**src/rtl/dmem_arbiter.sv**
```systemverilog
// Two-master round-robin arbiter for the single-port data memory.
// Grants are combinational, so the memory access happens in the grant cycle.
// Read data is registered and returned one cycle later.
// An optional bounded lock keeps the grant with one master for multi-beat sequences.
module dmem_arbiter #(
   parameter int unsigned LOCK_MAX = 8,
   parameter int unsigned AW       = 32
) (
   input  logic          clk,
   input  logic          rst,
   input  logic          m0_req,
   input  logic          m0_lock,
   input  logic [AW-1:0] m0_addr,
   input  logic [31:0]   m0_wdata,
   input  logic          m0_we,
   input  logic          m0_byte,
   output logic          m0_gnt,
   output logic          m0_rvalid,
   output logic [31:0]   m0_rdata,
   input  logic          m1_req,
   input  logic          m1_lock,
   input  logic [AW-1:0] m1_addr,
   input  logic [31:0]   m1_wdata,
   input  logic          m1_we,
   input  logic          m1_byte,
   output logic          m1_gnt,
   output logic          m1_rvalid,
   output logic [31:0]   m1_rdata,
   output logic [AW-1:0] mem_addr,
   output logic [31:0]   mem_wdata,
   output logic [1:0]    mem_memwrite,
   input  logic [31:0]   mem_rdata
);

   localparam int unsigned CW      = $clog2(LOCK_MAX + 1);
   localparam bit          LOCK_EN = (LOCK_MAX > 1);

   typedef enum logic [1:0] {IDLE, LOCK0, LOCK1} state_t;

   state_t        state_q, state_d;
   logic          last_q, last_d;
   logic [CW-1:0] cnt_q, cnt_d;
   logic          rvalid0_q, rvalid0_d;
   logic          rvalid1_q, rvalid1_d;
   logic [31:0]   rdata0_q, rdata0_d;
   logic [31:0]   rdata1_q, rdata1_d;

   // State, round-robin history, lock counter and read-response registers
   always_ff @(posedge clk) begin
      if (rst) begin
         state_q   <= IDLE;
         last_q    <= 1'b1;
         cnt_q     <= '0;
         rvalid0_q <= 1'b0;
         rvalid1_q <= 1'b0;
         rdata0_q  <= '0;
         rdata1_q  <= '0;
      end else begin
         state_q   <= state_d;
         last_q    <= last_d;
         cnt_q     <= cnt_d;
         rvalid0_q <= rvalid0_d;
         rvalid1_q <= rvalid1_d;
         rdata0_q  <= rdata0_d;
         rdata1_q  <= rdata1_d;
      end
   end

   // Next state: pick the IDLE winner, enter/hold/release the lock
   always_comb begin
      state_d = state_q;
      last_d  = last_q;
      cnt_d   = cnt_q;
      case (state_q)
         IDLE: begin
            if (m0_gnt) begin
               last_d = 1'b0;
               if (m0_lock && LOCK_EN) begin
                  state_d = LOCK0;
                  cnt_d   = CW'(1);
               end
            end else if (m1_gnt) begin
               last_d = 1'b1;
               if (m1_lock && LOCK_EN) begin
                  state_d = LOCK1;
                  cnt_d   = CW'(1);
               end
            end
         end
         LOCK0: begin
            if (!m0_req) begin
               state_d = IDLE;
               cnt_d   = '0;
            end else begin
               last_d = 1'b0;
               cnt_d  = cnt_q + CW'(1);
               if (!m0_lock || (cnt_q >= CW'(LOCK_MAX - 1))) begin
                  state_d = IDLE;
                  cnt_d   = '0;
               end
            end
         end
         LOCK1: begin
            if (!m1_req) begin
               state_d = IDLE;
               cnt_d   = '0;
            end else begin
               last_d = 1'b1;
               cnt_d  = cnt_q + CW'(1);
               if (!m1_lock || (cnt_q >= CW'(LOCK_MAX - 1))) begin
                  state_d = IDLE;
                  cnt_d   = '0;
               end
            end
         end
         default: begin
            state_d = IDLE;
            cnt_d   = '0;
         end
      endcase
   end

   // Outputs: grants, memory mux and read-response capture
   always_comb begin
      m0_gnt = 1'b0;
      m1_gnt = 1'b0;
      case (state_q)
         IDLE: begin
            if (m0_req && (!m1_req || last_q)) m0_gnt = 1'b1;
            else if (m1_req)                   m1_gnt = 1'b1;
         end
         LOCK0:   m0_gnt = m0_req;
         LOCK1:   m1_gnt = m1_req;
         default: ;
      endcase

      mem_addr     = '0;
      mem_wdata    = '0;
      mem_memwrite = 2'b00;
      if (m0_gnt) begin
         mem_addr     = m0_addr;
         mem_wdata    = m0_wdata;
         mem_memwrite = {m0_byte, m0_we};
      end else if (m1_gnt) begin
         mem_addr     = m1_addr;
         mem_wdata    = m1_wdata;
         mem_memwrite = {m1_byte, m1_we};
      end

      rvalid0_d = m0_gnt && !m0_we;
      rvalid1_d = m1_gnt && !m1_we;
      rdata0_d  = rvalid0_d ? mem_rdata : rdata0_q;
      rdata1_d  = rvalid1_d ? mem_rdata : rdata1_q;

      m0_rvalid = rvalid0_q;
      m1_rvalid = rvalid1_q;
      m0_rdata  = rdata0_q;
      m1_rdata  = rdata1_q;
   end

endmodule
```
**config.mk**
```make
export PLATFORM = ihp-sg13g2
export DESIGN_NAME = dmem_arbiter
export DESIGN_NICKNAME = d
export VERILOG_FILES = /design/src/rtl/dmem_arbiter.sv
export SDC_FILE = /design/constraint.sdc
export NUM_CORES = 1
export LEC_CHECK = 0
export CAP_MARGIN = 15
export CORE_MARGIN = 20
export CORE_UTILIZATION = 45
export DETAILED_ROUTE_END_ITERATION = 12
export DONT_BUFFER_PORTS = 1
export GPL_TIMING_DRIVEN = 0
export MAX_ROUTING_LAYER = Metal4
export PLACE_DENSITY_LB_ADDON = 0.1
export SYNTH_ARGS = -nofsm -noshare
export SYNTH_HDL_FRONTEND = slang
export SYNTH_SLANG_ARGS = --single-unit
```
**constraint.sdc**
```tcl
create_clock -name clk -period 1.4 [get_ports clk]
set_clock_uncertainty 0.1 [all_clocks]
set_input_delay 0 -clock clk [delete_from_list [all_inputs] [get_ports clk]]
set_output_delay 0 -clock clk [all_outputs]
set_load 0.01 [all_outputs]
```
==> reports/results.ini, run 1 <==
[yosys]
syn_inst = 482
synth_seq_cells = 72
ys_seq_area_share_pct = 50.6
ys_warn_count = 1
syn-cell-area_mm2 = 0.00698
yosysUniqueCellTypes = 24
synth_area_per_cell_um2 = 14.5
synth_top_flop_cell = dfrbpq_1

[layout]
drive_above_1_share_pct = 23.3
nNetsFinal = 841
final_common_cell = nand2_1
stdcell_count = 677
mostFrequentLayoutCells = nand2_1, tiehi, dfrbpq_1
antenna_cells = 0
area_growth_pct = 42.2

[floorplanning]
die_h_um = 165
initial_utilization_pct = 46.4
core_area_mm2 = 0.0150
dieArea_mm2 = 0.0271
std_cell_rows = 32
taps = 0
io_pins = 304
die_x_um = 165

[clock_tree]
numCtsBuffers = 17
clk_pin_slew_ns = 0.03
cts_root_buf = buf_4
clock-sinks = 72
cts_tree = done
max-clock-path-buffers = 2
ctsHtreeMaxLevel = 4
insertion_delay_ns = 0.34

[worst_setup_path]
ff2ff_setup_slack_ns = 0.02
r2r-end = m1_rdata[8]$_SDFFE_PP0P_
crit_top_cell = buf_16
cp-start-kind = register
path_max_fanout = 8
cp_data_required_time_ns = 1.30
cp_slowest_cell = dfrbpq_2
crit_type = reg2out
r2r-start = state_q[1]$_SDFFE_PP0P_
ff2ff_path_depth = 10
end_kind = output port
crit_end = mem_wdata[30]
crit_start = state_q[1]$_SDFFE_PP0P_
slowest_delay_ns = 0.19
arrival_ns = 1.28
worstPathCellList = nand3b_1 > and2_2 > buf_8 > buf_16 > buf_16 > buf_16 > a22oi_1 > inv_2

[global_route]
antenna_found_initial = 0
track_usage_pct = 15.6
grt_max_degree = 17
grt_pass1_vias = 3906
grt-ovfl-total = 0
grt_pass1_wl_mm = 31.9

[pwr]
power_density_mw_per_mm2 = 594
ir_worst_vdd_v = 0.0101
p_leak_nw = 399

[drt]
wl_mm = 23.8
first_iter_violations = 244
first_pass_iters = 5
drc = 0
vias_per_cell = 5.93
vias = 4012
avgRoutedWirePerCell_um = 35.1
ant_nets = 0

[placement]
port_buffers = 0
hpwl_mm = 19.3
dp_cells = 583
place.gp.congestion = 0.757

[sta]
setup_viol = 0
hold_ws_ns = -0.00251
drv_fanout = 1
worst_slew_pin_slew_ns = 0.285
fmax_ghz = 0.726
period_needed_ns = 1.38
max_slew_margin_pct = 88.6
post-route-period-util_pct = 98.4
drv_slew = 0
hold_viol = 7
grt_setup_unrepaired = true

[outcome]
status = complete, but fails checks
violations = negative hold slack, max-fanout violations

[flow_run]
cap_violations = 0

[min_path]
hold_path_class = in2out

-- Yosys cell counts, types with 5 or more instances --
cell,instances,area [µm²]
buf_1,18,131
dfrbpq_1,72,3530
a22oi_1,66,716
nand2b_1,7,63.5
nand2_1,122,885
nand2_2,10,109
inv_1,69,376
nor2_1,5,36.3
a21oi_1,69,626
buf_2,16,145
-- power breakdown --
| group | internal (mW) | switching [mW] | total, mW |
|---|---|---|---|
| Clock | 0.878 | 0.577 | 1.46 |
| Combinational | 0.676 | 0.701 | 1.38 |
| Sequential | 2.96 | 0.0945 | 3.06 |
| Total | 4.52 | 1.37 | 5.89 |
-- state kept, by name, indices dropped and copies added (netlist names) --
| name | flops |
|---|---|
| m0_rdata | 32 |
| m1_rdata | 32 |
| cnt_q | 3 |
| state_q | 2 |
| last_q | 1 |
| m0_rvalid | 1 |
| m1_rvalid | 1 |
-- cell type report --
type                       instances  area [µm²]
buffer                            36         591
sequential                        72        3530
clock buffer                      17         392
fill                             747        5120
tie                               72         523
multi-input combinational        303        2770
timing repair buffer             100        1600
clock inverter                     8        43.5
inverter                          69         472
-- per-stage QoR --
step	util, %	setup TNS [ns]	power [mW]	area, µm²	setup WS (ns)
after CTS	60.3	0	5.58	9060	0.000390
final	66.0	0	5.89	9920	0.0220
after global placement	49.8	0	3.88	7490	0.134
after floorplan	-	0	3.67	7490	0.310
after global routing	66.0	-3.76	6.11	9920	-0.0995
after detailed placement	51.3	-2.89	3.94	7710	-0.156
-- layer usage --
| layer | vias up | GRT usage, % | wire (µm) |
|---|---|---|---|
| Metal5 | - | - | 0 |
| Metal1 | 1955 | - | - |
| Metal3 | 142 | 18.1 | 10500 |
| Metal4 | 0 | 0.0850 | 1080 |
| Metal2 | 1915 | 27.8 | 12100 |
-- timing repair --
| action | 4_1_cts | 5_1_grt |
|---|---|---|
| gates cloned | 0 | 0 |
| hold buffers | 43 | 0 |
| resized for setup | 42 | 129 |
| pin swaps | 9 | 45 |
| hold endpoints to repair | 71 | 0 |
| setup buffers | 9 | 14 |
| endpoints found under the setup margin | 106 | 105 |
-- worst min-delay path by stage --
stage / start / to / cells past startpoint
CTS: m1_addr[3] / mem_addr[3] / 2
floorplan: m1_addr[0] / mem_addr[0] / 2
global placement: m1_wdata[9] / mem_wdata[9] / 2
detailed placement: m1_addr[3] / mem_addr[3] / 2
global route: m1_addr[4] / mem_addr[4] / 2
finish: m1_wdata[15] / mem_wdata[15] / 2
-- worst max-delay path, delay by kind of cell (launching register included) --
| kind | cells | cell delay, ns |
|---|---|---|
| flip-flops | 1 | 0.19 |
| AND/OR/NAND/NOR | 2 | 0.27 |
| AO/OA/AOI/OAI | 1 | 0.10 |
| buffers and inverters | 5 | 0.37 |
-- logic make-up after synthesis --
kind of cell | after synthesis | share of synthesized area [%]
mux | 3 | 0.781
other cells | 1 | 0.104
simple gates | 161 | 18.3
flops | 72 | 50.6
buf+inv | 106 | 10.4
compound gates | 139 | 19.9
Note: power is estimated with default switching activity, not from simulation.
==> run 2: changes to the inputs <==
--- a/config.mk
+++ b/config.mk
@@ -6,6 +6,7 @@
 export NUM_CORES = 1
 export LEC_CHECK = 0
 export CAP_MARGIN = 15
+export CORE_ASPECT_RATIO = 0.7
 export CORE_MARGIN = 20
 export CORE_UTILIZATION = 45
 export DETAILED_ROUTE_END_ITERATION = 12
==> reports/results.ini, run 2 (same netlist as run 1, synthesis figures left out) <==
[global_route]
grt_pass1_wl_mm = 32.7  ; +2.3%
track_usage_pct = 15.2  ; -0.37 points
grt-ovfl-total = 0  ; unchanged
grt_max_degree = 17  ; unchanged
grt_pass1_vias = 3980  ; +1.9%
antenna_found_initial = 0  ; unchanged

[placement]
port_buffers = 0  ; unchanged
place.gp.congestion = 0.783  ; +3.4%
hpwl_mm = 19.9  ; +3.1%

[worst_setup_path]
cp_slowest_cell = dfrbpq_2
crit_top_cell = buf_16
slowest_delay_ns = 0.20  ; about the same
path_max_fanout = 8  ; unchanged
ff2ff_path_depth = 8  ; -2
worstPathCellList = nand3b_1 > and2_2 > buf_8 > buf_16 > buf_16 > buf_16 > a22oi_1 > inv_2
crit_type = reg2out
end_kind = output port
arrival_ns = 1.25  ; -0.03 ns
cp-start-kind = register
cp_data_required_time_ns = 1.30  ; about the same

[floorplanning]
die_x_um = 189  ; +15%
io_pins = 304  ; unchanged
taps = 0  ; unchanged
die_h_um = 144  ; -12%
initial_utilization_pct = 47.9  ; +1.5 points
core_area_mm2 = 0.0146  ; -3.1%
dieArea_mm2 = 0.0272  ; +0.59%
std_cell_rows = 26  ; -19%

[sta]
worst_slew_pin_slew_ns = 0.277  ; -0.00852 ns
drv_fanout = 1  ; unchanged
fmax_ghz = 0.742  ; +2.2%
hold_ws_ns = -0.00520  ; -0.00269 ns
hold_viol = 1  ; -6
post-route-period-util_pct = 96.3  ; -2.2 points
setup_viol = 0  ; unchanged
period_needed_ns = 1.35  ; -0.0303 ns
max_slew_margin_pct = 89.0  ; +0.34 points
grt_setup_unrepaired = true
drv_slew = 0  ; unchanged

[clock_tree]
clk_pin_slew_ns = 0.03  ; about the same
max-clock-path-buffers = 2  ; unchanged
insertion_delay_ns = 0.29  ; -0.05 ns
cts_root_buf = buf_8
numCtsBuffers = 17  ; unchanged
clock-sinks = 72  ; unchanged
cts_tree = done
ctsHtreeMaxLevel = 4  ; unchanged

[pwr]
combinationalPowerShare_pct = 18.0  ; -5.4 points
power_frac_clock_pct = 36.2  ; +12 points
p_leak_nw = 374  ; -6.2%
ir_worst_vdd_v = 0.0117  ; +16%
p_total_mw = 6.71  ; +14%
switching_share_pct = 21.9  ; -1.4 points
p_sw_mw = 1.47  ; +7.0%
power_density_mw_per_mm2 = 685  ; +15%
seq_power_share_pct = 45.7  ; -6.2 points
p_int_mw = 5.24  ; +16%

[min_path]
min_path_cells = 2  ; unchanged
hold_path_class = in2out

[drt]
vias_per_cell = 5.90  ; -0.43%
drc = 0  ; unchanged
first_iter_violations = 211  ; -14%
ant_nets = 0  ; unchanged
vias = 3977  ; -0.87%
first_pass_iters = 4  ; -1
wl_mm = 24.0  ; +0.89%
avgRoutedWirePerCell_um = 35.6  ; +1.3%

[layout]
nNetsFinal = 838  ; -0.36%
final_common_cell = nand2_1
mostFrequentLayoutCells = nand2_1, tiehi, a21oi_1, dfrbpq_1, a22oi_1
area_growth_pct = 40.5
antenna_cells = 0  ; unchanged
drive_above_1_share_pct = 15.0  ; -8.4 points
nFillCells = 712  ; -4.7%

[outcome]
status = complete, but fails checks
violations = negative hold slack, max-fanout violations

[flow_run]
cap_violations = 0  ; unchanged

## run 2: cell types whose count changed in the layout (fill, tap and decap cells not counted), sizes merged
cell	previous run	this run
dlygate4sd3	43	42
buf	110	108
## run 2: worst paths after layout
kind | slack (ns) | endpoint | startpoint
hold / removal | -0.005 | mem_wdata[26] | m1_wdata[26]
setup reg to reg | 0.09 | m1_rdata[14]$_SDFFE_PP0P_ | state_q[0]$_SDFFE_PP0P_
setup / recovery | 0.05 | mem_addr[13] | state_q[1]$_SDFFE_PP0P_
hold reg to reg | 0.23 | m0_rdata[29]$_SDFFE_PP0P_ | m0_rdata[29]$_SDFFE_PP0P_
## run 2: final cells by class
type / instances / area [µm²] / share of cell area, %
Sequential cell: 72 / 3530 / 36.0
Multi-Input combinational cell: 303 / 2720 / 27.8
Timing Repair Buffer: 98 / 1370 / 14.0
Clock buffer: 17 / 749 / 7.64
Tie cell: 72 / 523 / 5.33
Buffer: 35 / 459 / 4.68
Inverter: 69 / 403 / 4.11
Clock inverter: 8 / 43.5 / 0.444
## run 2: metrics by stage
| stage | instances | setup WS (ns) | setup TNS, ns | utilization [%] | cell area, µm² |
|---|---|---|---|---|---|
| CTS | 657 | 0.000795 | 0 | 63.8 | 9300 |
| detailed placement | 583 | -0.152 | -2.52 | 52.9 | 7710 |
| floorplan | 553 | 0.310 | 0 | - | 7490 |
| global route | 674 | -0.0363 | -0.440 | 67.3 | 9800 |
| finish | 674 | 0.0523 | 0 | 67.3 | 9800 |
| global placement | 553 | 0.138 | 0 | 51.4 | 7490 |
## run 2: per-layer routing
metal	global-route usage [%]	up-vias	wire length [µm]
Metal1	-	1951	-
Metal5	-	-	0
Metal4	0	0	794
Metal3	18.4	115	10800
Metal2	26.3	1911	12400
## run 2: repair_timing
action | CTS | global route
hold endpoints to repair | 74 | 0
hold buffers | 42 | 0
pin swaps | 6 | 8
setup endpoints to repair | 71 | 98
gates resized for setup | 23 | 62
setup buffers | 8 | 14
## run 2: power by group through the flow
stage / combinational (mW) / sequential [mW] / clock (mW)
6_report: 1.21 / 3.07 / 2.43
5_1_grt: 1.30 / 3.08 / 2.54
4_1_cts: 0.974 / 3.08 / 2.46
3_5_place_dp: 0.848 / 3.10 / 0
3_3_place_gp: 0.782 / 3.09 / 0
2_1_floorplan: 0.617 / 3.05 / 0
## run 2: critical path: cells and delay by family, from the launching register on
kind,cells,cell delay [ns]
AO/OA/AOI/OAI,1,0.12
AND/OR/NAND/NOR,2,0.27
flip-flops,1,0.20
buffers and inverters,5,0.37
==> run 3: changes to the inputs <==
--- a/config.mk
+++ b/config.mk
@@ -13,7 +13,6 @@
 export DONT_BUFFER_PORTS = 1
 export GPL_TIMING_DRIVEN = 0
 export MAX_ROUTING_LAYER = Metal4
-export PLACE_DENSITY_LB_ADDON = 0.1
 export SYNTH_ARGS = -nofsm -noshare
 export SYNTH_HDL_FRONTEND = slang
 export SYNTH_SLANG_ARGS = --single-unit
==> reports/results.ini, run 3 (same netlist as run 1, synthesis figures left out) <==
[sta]
hold_ws_ns = -0.00355  ; +0.00165 ns
grt_setup_unrepaired = true
drv_slew = 0  ; unchanged
worst_slack_ns = 0.0488  ; -0.00348 ns
fmax_ghz = 0.740  ; -0.26%
post-route-period-util_pct = 96.5  ; +0.25 points
max_slew_margin_pct = 87.8  ; -1.1 points
drv_fanout = 1  ; unchanged
hold_viol = 6  ; +5
worst_slew_pin_slew_ns = 0.305  ; +0.0283 ns
setup_viol = 0  ; unchanged
period_needed_ns = 1.35  ; +0.00348 ns
setup_tns_ns = 0  ; unchanged

[placement]
dp_cells = 579  ; -0.69%
postPlaceCellArea_mm2 = 0.00768  ; -0.38%
port_buffers = 0  ; unchanged
place.gp.congestion = 0.771  ; -1.5%
pre_cts_ws_ns = -0.133  ; +0.0185 ns
hpwl_mm = 19.5  ; -1.7%

[drt]
vias = 4060  ; +2.1%
ant_nets = 0  ; unchanged
avgRoutedWirePerCell_um = 35.9  ; +1.1%
metal3WireLength_mm = 10.7  ; -0.36%
first_pass_iters = 7  ; +3
first_iter_violations = 261  ; +24%
wl_metal2_mm = 12.9  ; +3.6%
routed-wl-metal4_um = 924  ; +16%
drc = 0  ; unchanged
wl_mm = 24.5  ; +2.3%
vias_per_cell = 5.95  ; +0.89%

[outcome]
violations = negative hold slack, max-fanout violations
status = complete, but fails checks

[pwr]
p_total_mw = 6.78  ; +1.0%
p_leak_nw = 369  ; -1.4%
p_int_mw = 5.28  ; +0.69%
power_density_mw_per_mm2 = 681  ; -0.49%
ir_worst_vdd_v = 0.00621  ; -47%
switching_share_pct = 22.2  ; +0.27 points
p_sw_mw = 1.50  ; +2.3%
seq_power_share_pct = 45.2  ; -0.5 points
combinationalPowerShare_pct = 18.8  ; +0.8 points
power_frac_clock_pct = 36.0  ; -0.2 points

[floorplanning]
taps = 0  ; unchanged
initial_utilization_pct = 47.9  ; unchanged
std_cell_rows = 26  ; unchanged
die_h_um = 144  ; unchanged
core_area_mm2 = 0.0146  ; unchanged
die_x_um = 189  ; unchanged
io_pins = 304  ; unchanged
dieArea_mm2 = 0.0272  ; unchanged

[min_path]
hp-start = m1_byte
hold_path_class = in2out

[clock_tree]
clk_pin_slew_ns = 0.03  ; about the same
max-clock-path-buffers = 2  ; unchanged
cts_root_buf = buf_8
clock-sinks = 72  ; unchanged
ctsHtreeMaxLevel = 4  ; unchanged
numCtsBuffers = 17  ; unchanged
cts_tree = done
insertion_delay_ns = 0.30  ; about the same

[layout]
drive_above_1_share_pct = 17.7  ; +2.8 points
antenna_cells = 0  ; unchanged
area_growth_pct = 42.7
finalCoreUtilization_pct = 68.3  ; +1.0 points
stdcell_count = 682  ; +1.2%
mostFrequentLayoutCells = nand2_1, tiehi, dfrbpq_1
final_common_cell = nand2_1
fin_area_mm2 = 0.00995  ; +1.5%
nNetsFinal = 846  ; +0.95%

[worst_setup_path]
crit_type = reg2out
cp-start-kind = register
path_max_fanout = 8  ; unchanged
cp_data_required_time_ns = 1.30  ; about the same
r2r-start = state_q[0]$_SDFFE_PP0P_
end_kind = output port
crit_start = state_q[1]$_SDFFE_PP0P_
arrival_ns = 1.25  ; about the same

[flow_run]
cap_violations = 0  ; unchanged

[global_route]
grt_pass1_vias = 4057  ; +1.9%
antenna_found_initial = 0  ; unchanged
grt-ovfl-total = 0  ; unchanged
track_usage_pct = 15.6  ; +0.39 points
grt_max_degree = 17  ; unchanged
grt_pass1_wl_mm = 33.6  ; +2.9%

-- run 3: what timing repair did --
action / 4_1_cts / 5_1_grt
setup buffers: 30 / 12
hold endpoints to repair: 70 / 0
setup endpoints to repair: 78 / 105
hold buffers: 40 / 0
resized for setup: 29 / 84
pin swaps: 9 / 13
-- run 3: area by class of cell --
type	count	area [µm²]
clock buffers	17	749
clock inverters	8	43.5
flip-flops and latches	72	3530
fillers	699	4620
repair buffers	107	1500
tie cells	72	523
multi-input cells	303	2730
plain buffers	34	452
inverters	69	426
-- run 3: critical path, stage by stage, from the launching register on --
cell      delay (ns)
dfrbpq_2        0.20
nand2b_1        0.11
a21oi_2         0.14
buf_2           0.13
buf_8           0.08
buf_8           0.07
buf_8           0.07
a22oi_1         0.09
inv_2           0.07
-- run 3: per-layer routing --
layer	global-route usage [%]	up-vias	part of all wire (%)
Metal1	-	1969	-
Metal2	27.4	1959	53
Metal3	18.5	132	44
Metal4	0	0	3.8
Metal5	-	-	0
-- run 3: power by group through the flow --
| stage | clock [mW] | combinational, mW | sequential, mW |
|---|---|---|---|
| finish | 2.44 | 1.28 | 3.07 |
| global route | 2.55 | 1.37 | 3.08 |
| CTS | 2.46 | 1.02 | 3.07 |
| detailed placement | 0 | 0.838 | 3.10 |
| global placement | 0 | 0.784 | 3.09 |
| floorplan | 0 | 0.617 | 3.05 |
-- run 3: final timing paths --
check,endpoint,slack [ns],depth (start not counted)
setup / recovery,mem_addr[6],0.05,8
hold / removal,mem_memwrite[1],-0.004,2
setup reg to reg,m1_rdata[25]$_SDFFE_PP0P_,0.07,8
hold reg to reg,m0_rdata[28]$_SDFFE_PP0P_,0.23,2
